### src/rtl/rotate_stepper.sv
// -----------------------------------------------------------------------------
// rotate_stepper
//
// Closed-loop sequencer around an external 8-bit left rotator. A start request
// loads a byte, a rotate amount and a step count. The current value is then
// presented to the rotator, and every TICK_DIV clocks the rotated result is
// captured back. A run lasts a finite number of steps (1..15), or continues
// until stop when the step count is 0. The current value also drives the
// board LEDs.
//
// Parameters
//   TICK_DIV     clocks per rotation step (>= 1; 1 = step every clock)
//   CNT_W        tick counter width, 2**CNT_W >= TICK_DIV
//
// Ports
//   clk          system clock, rising edge
//   rst_n        synchronous reset, active low
//   start        one-cycle run request (ignored while busy)
//   stop         abort request, has priority over start
//   load_data    initial byte, sampled when start is accepted
//   load_amount  rotate-left amount per step, sampled with start
//   load_steps   step count, 0 = continuous until stop
//   rot_in       to rotator data input (current value)
//   rot_amt      to rotator amount input (latched amount)
//   rot_out      from rotator, combinational rotated value
//   d_out        current value (LED drive)
//   busy         high while running or signalling done
//   step_pulse   high in the cycle whose closing edge captures rot_out
//   done         one-cycle pulse after the last step of a finite run
// -----------------------------------------------------------------------------
module rotate_stepper #(
    parameter int TICK_DIV = 50_000_000,
    parameter int CNT_W    = 26
) (
    input  logic       clk,
    input  logic       rst_n,
    input  logic       start,
    input  logic       stop,
    input  logic [7:0] load_data,
    input  logic [2:0] load_amount,
    input  logic [3:0] load_steps,
    output logic [7:0] rot_in,
    output logic [2:0] rot_amt,
    input  logic [7:0] rot_out,
    output logic [7:0] d_out,
    output logic       busy,
    output logic       step_pulse,
    output logic       done
);

    typedef enum logic [1:0] {
        S_IDLE = 2'd0,
        S_RUN  = 2'd1,
        S_DONE = 2'd2
    } state_t;

    // Last count value of a step period; the counter resets here rather than
    // free-running, so a step period is exactly TICK_DIV clocks.
    localparam logic [CNT_W-1:0] TICK_LAST = CNT_W'(TICK_DIV - 1);

    state_t           state_q, state_d;
    logic [7:0]       cur_q, cur_d;
    logic [2:0]       amt_q, amt_d;
    logic [3:0]       steps_left_q, steps_left_d;
    logic [CNT_W-1:0] tick_cnt_q, tick_cnt_d;

    // The rotator is combinational and sits outside this block; feed it
    // straight from the registers so a capture sees this cycle's result.
    assign rot_in  = cur_q;
    assign rot_amt = amt_q;
    assign d_out   = cur_q;
    assign busy    = (state_q != S_IDLE);

    // NOTE: every signal driven here gets a default first, so no path through
    // the case statement leaves a value unassigned and infers a latch.
    always_comb begin
        state_d      = state_q;
        cur_d        = cur_q;
        amt_d        = amt_q;
        steps_left_d = steps_left_q;
        tick_cnt_d   = tick_cnt_q;
        step_pulse   = 1'b0;
        done         = 1'b0;

        case (state_q)
            S_IDLE: begin
                if (start && !stop) begin
                    cur_d        = load_data;
                    amt_d        = load_amount;
                    steps_left_d = load_steps;
                    tick_cnt_d   = '0;
                    state_d      = S_RUN;
                end
            end

            S_RUN: begin
                if (stop) begin
                    // Abort wins over a coinciding step: no capture, no done.
                    tick_cnt_d = '0;
                    state_d    = S_IDLE;
                end else if (tick_cnt_q == TICK_LAST) begin
                    step_pulse = 1'b1;
                    cur_d      = rot_out;
                    tick_cnt_d = '0;
                    // steps_left == 0 marks a continuous run; it never counts.
                    if (steps_left_q != 4'd0) begin
                        steps_left_d = steps_left_q - 4'd1;
                        if (steps_left_q == 4'd1) begin
                            state_d = S_DONE;
                        end
                    end
                end else begin
                    tick_cnt_d = tick_cnt_q + CNT_W'(1);
                end
            end

            S_DONE: begin
                done    = 1'b1;
                state_d = S_IDLE;
            end

            default: begin
                state_d = S_IDLE;
            end
        endcase
    end

    // NOTE: state uses non-blocking assignments so every flop samples the
    // pre-edge values regardless of statement order.
    always_ff @(posedge clk) begin
        if (!rst_n) begin
            state_q      <= S_IDLE;
            cur_q        <= '0;
            amt_q        <= '0;
            steps_left_q <= '0;
            tick_cnt_q   <= '0;
        end else begin
            state_q      <= state_d;
            cur_q        <= cur_d;
            amt_q        <= amt_d;
            steps_left_q <= steps_left_d;
            tick_cnt_q   <= tick_cnt_d;
        end
    end

endmodule

### config.mk
export PLATFORM = ihp-sg13g2
export DESIGN_NAME = rotate_stepper
export DESIGN_NICKNAME = d
export VERILOG_FILES = /design/src/rtl/rotate_stepper.sv
export SDC_FILE = /design/constraint.sdc
export NUM_CORES = 1
export LEC_CHECK = 0
export ABC_AREA = 1
export BUFFER_PORTS_ARGS = -buffer_cell sg13g2_buf_2
export CORE_MARGIN = 20
export CORE_UTILIZATION = 30
export CTS_CLUSTER_SIZE = 7
export DETAILED_ROUTE_END_ITERATION = 6
export GPL_TIMING_DRIVEN = 0
export PLACE_DENSITY = 0.58
export SYNTH_ARGS = -nofsm -noshare
export SYNTH_HDL_FRONTEND = slang
export SYNTH_SLANG_ARGS = --single-unit
### constraint.sdc
create_clock -name clk -period 1.65 [get_ports clk]
set_clock_uncertainty 0.05 [all_clocks]
set_input_delay 0.0825 -clock clk [delete_from_list [all_inputs] [get_ports clk]]
set_output_delay 0.0825 -clock clk [all_outputs]
set_load 0.03 [all_outputs]
; ---- Word-level counts from Yosys, hierarchy flattened
; Index checks and enable logic that the tools add are counted.
[op_classes]
n_addsub = 2
n_eq_ne = 11
n_mux = 23
n_reduce_logical = 11
[op_table]
columns = operator, n
row1 = 2-to-1 mux 26 bit, 3
row2 = case mux 26 bit (2 select lines), 1
row3 = adder 26 x 1 -> 26 bit (second input constant), 1
row4 = == test 26 bit (second input constant), 1
row5 = 2-to-1 mux 8 bit, 3
row6 = 2-to-1 mux 4 bit, 4
row7 = case mux 8 bit (2 select lines), 1
row8 = 2-to-1 mux 2 bit, 5
row9 = inequality test 3 bit (second input constant), 3
row10 = inequality test 2 bit (second input constant), 4
row11 = case mux 4 bit (2 select lines), 1
row12 = AND reduction 4 bit, 2
row13 = AND reduction 5 bit, 1
row14 = == test 4 x 1 -> 1 bit (second input constant), 1
row15 = 2-to-1 mux 1 bit, 4
row16 = case mux 2 bit (2 select lines), 1
row17 = AND reduction 2 bit, 2
row18 = nonzero test 2 bit, 2
row19 = nonzero test 4 bit, 1
row20 = subtractor 4 x 1 -> 4 bit (second input constant), 1
row21 = == test 2 x 1 -> 1 bit (second input constant), 1
row22 = == test 2 bit (second input constant), 1
row23 = logical NOT 2 bit, 1
row24 = logical AND 1 bit, 1
row25 = logical NOT 1 bit, 1
[totals]
ff_bits = 43
input_bits = 27
out_inout_bits = 22
word_cells = 52

; ---- Logic depth before layout (Yosys ltp)
; Gate-level depths: netlist of run 1.
[logic_depth]
ltp_word = 6
mapped_depth = 11
depth_no_buf = 11

; ---- Least setup slack after synthesis of run 1
; No wires, ideal clock.
[synth_timing]
path_type = register to register
startpoint = reg tick_cnt_q[0]
endpoint = reg tick_cnt_q[22]
t_arrival_ps = 1123
required_ps = 1477
slack_ps = 354
stages_incl_launch_ff = 10
path_buffers = 0
path_cell_list = dfrbpq_1 > nand2_2 > nor2_2 > nand2_2 > nor3_2 > nand3_1 > nor3_2 > nand3_1 > nor3_1 > nor3_2
[synth_via]
elab_chain_cells = 4
word_cells_on_any_way = 5
classes_between = add/sub (1) / eq/ne (1) / mux (3)
[synth_lines]
columns = element, line_no
row1 = start: declaration, 65  ; logic [CNT_W-1:0] tick_cnt_q, tick_cnt_d;
row2 = start signal: assignment, 142  ; tick_cnt_q <= tick_cnt_d;
row3 = adder 26 x 1 -> 26 bit or == test 26 bit (tied branches), "113, 101"
row4 = 2-to-1 mux 26 bit *, 101  ; end else if (tick_cnt_q == TICK_LAST) begin
row5 = 2-to-1 mux 26 bit *, 97  ; if (stop) begin
row6 = case mux 26 bit (2 select lines) *, 85  ; case (state_q)
; Every way passes the cells marked *; elsewhere a longest branch is shown, timed or not.
; A chain may end at the register's enable or synchronous reset.

; ---- Worst setup path after layout of run 1
[layout_timing]
startpoint = reg state_q[0]
endpoint = reg tick_cnt_q[16]
[layout_via]
elab_chain_cells = 3
word_cells_on_any_way = 6
classes_between = eq/ne (2) / mux (1) / reduce/logical (3)
[layout_lines]
columns = element, line_no
row1 = start: declaration, 61  ; state_t state_q, state_d;
row2 = start signal: assignment, 138  ; state_q <= state_d;
row3 = == test 2 x 1 -> 1 bit or logical NOT 2 bit (tied branches), 85
row4 = nonzero test 2 bit (no line) or inequality test 2 bit (tied branches), -
row5 = AND reduction 2 bit (no line), -
; Parallel ways exist; a longest one is shown, timed or not.

==> flow_metrics.env, run 1 <==
export IMPL_status="finished, final reports clean"
export IMPL_grt_antenna_before_repair=0
export IMPL_drc=0
export IMPL_finalPower_w=0.00219
export IMPL_io_buffers=47
export IMPL_finalCriticalPeriod_ns=1.51
export IMPL_ir_drop_mv=5.23
export IMPL_crit_path_max_fanout=8
export IMPL_crit_chain="nor2_2 -> inv_1 -> a21oi_2 -> nor2_1 -> buf_2 -> buf_2 -> inv_1 -> buf_1 -> buf_4 -> nand2_1 -> a221oi_1"
export IMPL_overflow=0
export IMPL_cp_slowest_cell="dfrbpq_1"
export IMPL_fmax_ghz=0.662
export IMPL_instances_no_fill=428
export IMPL_n_tap_cell=0
export IMPL_area_growth_pct=28.0
export IMPL_ys_seq_elements=43
export IMPL_clk_pin_slew_ns=0.05
export IMPL_tritoncts="built"
export IMPL_leakage_nw=508
export IMPL_synth_area_sq_mm=0.00426
export IMPL_diodes=0
export IMPL_fill_cells=911
export IMPL_cts_sinks=43
export IMPL_first_global_vias=2229
export IMPL_top_usage_layer="Metal2"
export IMPL_setup_tns_final_ns=0
export IMPL_routed_via_density=5.09
export IMPL_clockRootBuffer="buf_4"
export IMPL_num_vias=2179
export IMPL_slew_viol_final=0
export IMPL_critPathBufInv=6
export IMPL_cts_buffers_inserted=9
export IMPL_antenna_left=0
export IMPL_hold_class="primary input to flip-flop"
export IMPL_worstPathArrival_ns=1.55
export IMPL_slew_headroom=0.924
export IMPL_initial_core_util=0.317
export IMPL_drt_wl_total_mm=8.32
export IMPL_track_usage=0.0455
export IMPL_design_die_area_sq_mm=0.0253
export IMPL_max_stage_delay_ns=0.21
export IMPL_critical_path_required_ns=1.69
export IMPL_yosys_warnings=1
export IMPL_power_density_mw_per_mm2=402
export IMPL_grt_pass1_wl_mm=13.1
export IMPL_rows=30
export IMPL_max_cap_viol_count=0
export IMPL_worst_slew_pin_slew_ns=0.191
export IMPL_ff_latch_area_sq_mm=0.00211
export IMPL_first_pass_iters=4
export IMPL_whs_ns=0.0141
export IMPL_crit_path_end_kind="flip-flop"
export IMPL_syn_instance_count=301
export IMPL_setup_viol=0
export IMPL_drv_fanout=0
export IMPL_wl_per_cell_um=19.4
export IMPL_period_share=0.915
export IMPL_cts_max_level=3
export IMPL_critical_path_top_delay_family="buffers and inverters"
export IMPL_path_class="flip-flop to flip-flop"
export IMPL_yosysSeqAreaShare=0.494
export IMPL_dp_hpwl_mm=6.49
export IMPL_synth_avg_cell_area_sq_um=14.2
export IMPL_die_width_um=159
export IMPL_place_inst=399
export IMPL_hold_violations=0
export IMPL_finalNetCount=452
export IMPL_core_area_sq_mm=0.0134
export IMPL_grtUsagemetal2=0.114
export IMPL_metal3_usage=0.0730
export IMPL_cts_path_max_buffers=2
export IMPL_synth_distinct_cells=25
export IMPL_grt_max_degree=9
export IMPL_fin_util=0.406
export IMPL_boundaryPins=49
export IMPL_clkLatencyLatePin_ns=0.23
export IMPL_gp_congestion=0.554
export IMPL_die_y_um=159
export IMPL_drive_gt1_frac=0.194
export IMPL_cp_start_kind="flip-flop"
export IMPL_metal4_usage=0
export IMPL_drtIter0Drc=91
export IMPL_multi_input_comb_area_sq_mm=0.00182
-- final timing paths --
kind / start / slack (ns) / end / cells past startpoint
setup / recovery: state_q[0] / 0.14 / tick_cnt_q[16] / 11
hold / removal: load_data[6] / 0.01 / d_out[6] / 3
setup reg to reg: state_q[0] / 0.14 / tick_cnt_q[16] / 11
hold reg to reg: tick_cnt_q[10] / 0.23 / tick_cnt_q[10] / 1
-- logic make-up after synthesis --
logic type,count (synthesis),share of synthesized area
flops,43,0.494
buf+inv,60,0.0848
compound gates,65,0.145
other cells,1,0.00170
simple gates,130,0.267
xor+xnor,2,0.00681
-- metrics by stage --
stage,setup WS (ns),instance area (sq um)
floorplan,0.354,4570
global placement,0.0385,4990
global route,-0.0151,5450
finish,0.140,5450
detailed placement,-0.100,5060
CTS,0.0310,5290
-- repair_timing --
item                       CTS  global route
pin swaps                    0             3
hold endpoints to repair     4             2
setup buffers                0             9
resized for setup            5            10
setup endpoints to repair   15            14
hold buffers                 4             2
-- area by class of cell --
| cell class | count | share of cell area |
|---|---|---|
| plain buffers | 17 | 0.0233 |
| clock buffers | 9 | 0.0240 |
| tie cells | 43 | 0.0572 |
| repair buffers | 71 | 0.127 |
| flip-flops and latches | 43 | 0.386 |
| multi-input cells | 197 | 0.333 |
| inverters | 43 | 0.0433 |
| clock inverters | 5 | 0.00499 |
-- Yosys cell counts (all sizes together) --
cell     n  area, sq um
a221oi   4         58.1
nor4     2         21.8
xor2     1         14.5
inv     43          234
nand3   17          154
nor3    26          265
dfrbpq  43         2110
tiehi    1         7.26
nand4    2         21.8
a21oi   39          359
nand2b   3         27.2
nand3b   1         12.7
nor2b   16          149
o21ai   22          200
xnor2    1         14.5
and3     1         12.7
buf     17          127
nand2   36          279
nor2    26          196
-- report_power, final --
group          switching, W  total, W  internal, W
Combinational      0.000165  0.000274     0.000108
Sequential        0.0000169   0.00147      0.00145
Clock              0.000240  0.000450     0.000210
Total              0.000422   0.00219      0.00177
-- worst reg2reg max path, delay by kind of cell (launching register included) --
kind	cells	stage delay, ns
AO/OA/AOI/OAI	2	0.24
AND/OR/NAND/NOR	3	0.23
flip-flops	1	0.21
buffers and inverters	6	0.65
-- layout by cell type, fill, tap and decap left out --
master and instances:
buf_2 50, inv_1 47, dfrbpq_1 43, tiehi 43, a21oi_1 37, nand2_1 31
buf_1 28, nor2_1 22, o21ai_1 22, nor3_1 20, nand3_1 17, nor2b_1 15
buf_4 12, nor3_2 6, dlygate4sd3_1 6, nand2_2 5, nor2_2 4, a221oi_1 4
nand4_1 2, a21oi_2 2, nand2b_1 2, nor4_1 2, nor2b_2 1, nand2b_2 1
inv_2 1, and3_1 1, nand3b_1 1, xor2_1 1, xnor2_1 1, buf_8 1
-- routing by layer --
layer	wire length, um	part of all wire
Metal3	3720	0.45
Metal2	4500	0.54
Metal4	97	0.012
Metal5	0	0
-- registers in the layout (all words and copies together), names as in the netlist --
register	cells
tick_cnt_q	26
d_out	8
steps_left_q	4
rot_amt	3
state_q	2
(Power assumes the default switching activity.)
==> run 2, diff against run 1 <==
--- a/config.mk
+++ b/config.mk
@@ -12,7 +12,6 @@
 export CTS_CLUSTER_SIZE = 7
 export DETAILED_ROUTE_END_ITERATION = 6
 export GPL_TIMING_DRIVEN = 0
-export PLACE_DENSITY = 0.58
 export SYNTH_ARGS = -nofsm -noshare
 export SYNTH_HDL_FRONTEND = slang
 export SYNTH_SLANG_ARGS = --single-unit
==> flow_metrics.env, run 2 (synthesized netlist as in run 1, its figures left out) <==
export IMPL_cts_buffers_inserted=9
export IMPL_diodes=0
export IMPL_power_density_mw_per_mm2=403
export IMPL_overflow=0
export IMPL_cts_path_max_buffers=2
export IMPL_grt_pass1_wl_mm=12.8
export IMPL_cts_max_level=3
export IMPL_crit_start="tick_cnt_q[18]"
export IMPL_setup_viol=0
export IMPL_final_common_cell="buf_2"
export IMPL_r2r_slack_ns=0.1
export IMPL_die_width_um=159
export IMPL_track_usage=0.0445
export IMPL_holdPathStages=3
export IMPL_routed_via_density=5.11
export IMPL_final_cell_mix="51 x buf_2, 47 x inv_1, 43 x tiehi"
export IMPL_fin_util=0.404
export IMPL_critical_path_required_ns=1.71
export IMPL_leakage_nw=516
export IMPL_cts_sinks=43
export IMPL_fmax_ghz=0.645
export IMPL_ir_drop_mv=5.60
export IMPL_drc=0
export IMPL_boundaryPins=49
export IMPL_status="finished, final reports clean"
export IMPL_hold_class="primary input to flip-flop"
export IMPL_dp_hpwl_mm=6.53
export IMPL_top_register="tick_cnt_q"
export IMPL_cp_start_kind="flip-flop"
export IMPL_core_area_sq_mm=0.0134
export IMPL_drive_gt1_frac=0.192
export IMPL_critical_path_endpoint="d_out[6]"
export IMPL_grt_max_degree=9
export IMPL_r2r_start="tick_cnt_q[18]"
export IMPL_crit_path_max_fanout=8
export IMPL_gp_congestion=0.536
export IMPL_first_pass_iters=4
export IMPL_io_buffers=47
export IMPL_finalPower_w=0.00219
export IMPL_finalNetCount=451
export IMPL_design_die_area_sq_mm=0.0253
export IMPL_place_ws_ns=-0.0661
export IMPL_crit_path_end_kind="flip-flop"
export IMPL_whs_ns=0.0193
export IMPL_worstPathArrival_ns=1.61
export IMPL_worst_slew_pin_slew_ns=0.192
export IMPL_drv_fanout=0
export IMPL_clockRootBuffer="buf_4"
export IMPL_num_vias=2184
export IMPL_fin_ws_ns=0.0994
export IMPL_tritoncts="built"
export IMPL_period_share=0.940
export IMPL_antenna_left=0
export IMPL_rows=30
export IMPL_wl_per_cell_um=19.4
export IMPL_initial_core_util=0.317
export IMPL_max_cap_viol_count=0
export IMPL_slew_headroom=0.923
export IMPL_drt_wl_total_mm=8.28
export IMPL_finalCriticalPeriod_ns=1.55
export IMPL_setup_tns_final_ns=0
export IMPL_area_growth_pct=27.6
export IMPL_first_global_vias=2157
export IMPL_clk_pin_slew_ns=0.05
export IMPL_reg2reg_to="d_out[6]"
export IMPL_path_class="flip-flop to flip-flop"
export IMPL_n_tap_cell=0
export IMPL_clkLatencyLatePin_ns=0.23
export IMPL_grt_antenna_before_repair=0
export IMPL_slew_viol_final=0
export IMPL_hold_violations=0
export IMPL_rr_worst_depth=11
export IMPL_drtIter0Drc=97
export IMPL_largest_reg_flops=26
export IMPL_die_y_um=159
[run 2: cell count changes in the layout (fill, tap and decap cells not counted), sizes merged]
| cell | delta |
|---|---|
| buf | -3 |
| dlygate4sd3 | +2 |
[run 2: worst min path at each step]
| stage | slack, ns | from | end |
|---|---|---|---|
| detailed placement | 0.21 | tick_cnt_q[10] | tick_cnt_q[10] |
| global route | 0.005 | load_amount[2] | rot_amt[2] |
| finish | 0.02 | load_data[4] | d_out[4] |
| CTS | 0.003 | load_data[6] | d_out[6] |
| global placement | 0.21 | tick_cnt_q[10] | tick_cnt_q[10] |
| floorplan | 0.17 | load_amount[0] | rot_amt[0] |
[run 2: area by class of cell]
class	instances	area (sq um)
Buffer	17	127
Clock buffer	9	131
Clock inverter	5	27.2
Fill cell	883	8010
Inverter	43	236
Multi-Input combinational cell	197	1800
Sequential cell	43	2110
Tie cell	43	312
Timing Repair Buffer	70	691
[run 2: where the power goes]
group | internal (W) | switching [W] | total, W
Clock | 0.000210 | 0.000243 | 0.000453
Combinational | 0.000105 | 0.000165 | 0.000270
Sequential | 0.00145 | 0.0000175 | 0.00147
[run 2: what timing repair did]
item	CTS	global route
resized for setup	3	9
endpoints found under the hold margin	5	3
setup endpoints to repair	11	20
pin swaps	0	3
hold buffers	5	3
setup buffers	0	6
[run 2: through the flow]
step,area (sq um),cells
2_1_floorplan,4570,343
3_3_place_gp,4990,390
3_5_place_dp,5060,399
4_1_cts,5310,418
5_1_grt,5440,427
6_report,5440,427
[run 2: metal layers]
metal	up-vias	wire length (um)	track usage
Metal5	-	0	0
Metal4	0	120	0
Metal3	19	3520	0.0718
Metal2	939	4640	0.111
Metal1	1226	-	-
[run 2: critical path, stage by stage, from the launching register on]
cell      delay [ns]
dfrbpq_1        0.24
nor3_1          0.13
nand2_1         0.07
nor3_1          0.10
nand3_1         0.16
nand2b_2        0.15
nand2_2         0.05
buf_4           0.12
buf_2           0.09
buf_4           0.11
o21ai_1         0.07
a21oi_1         0.07
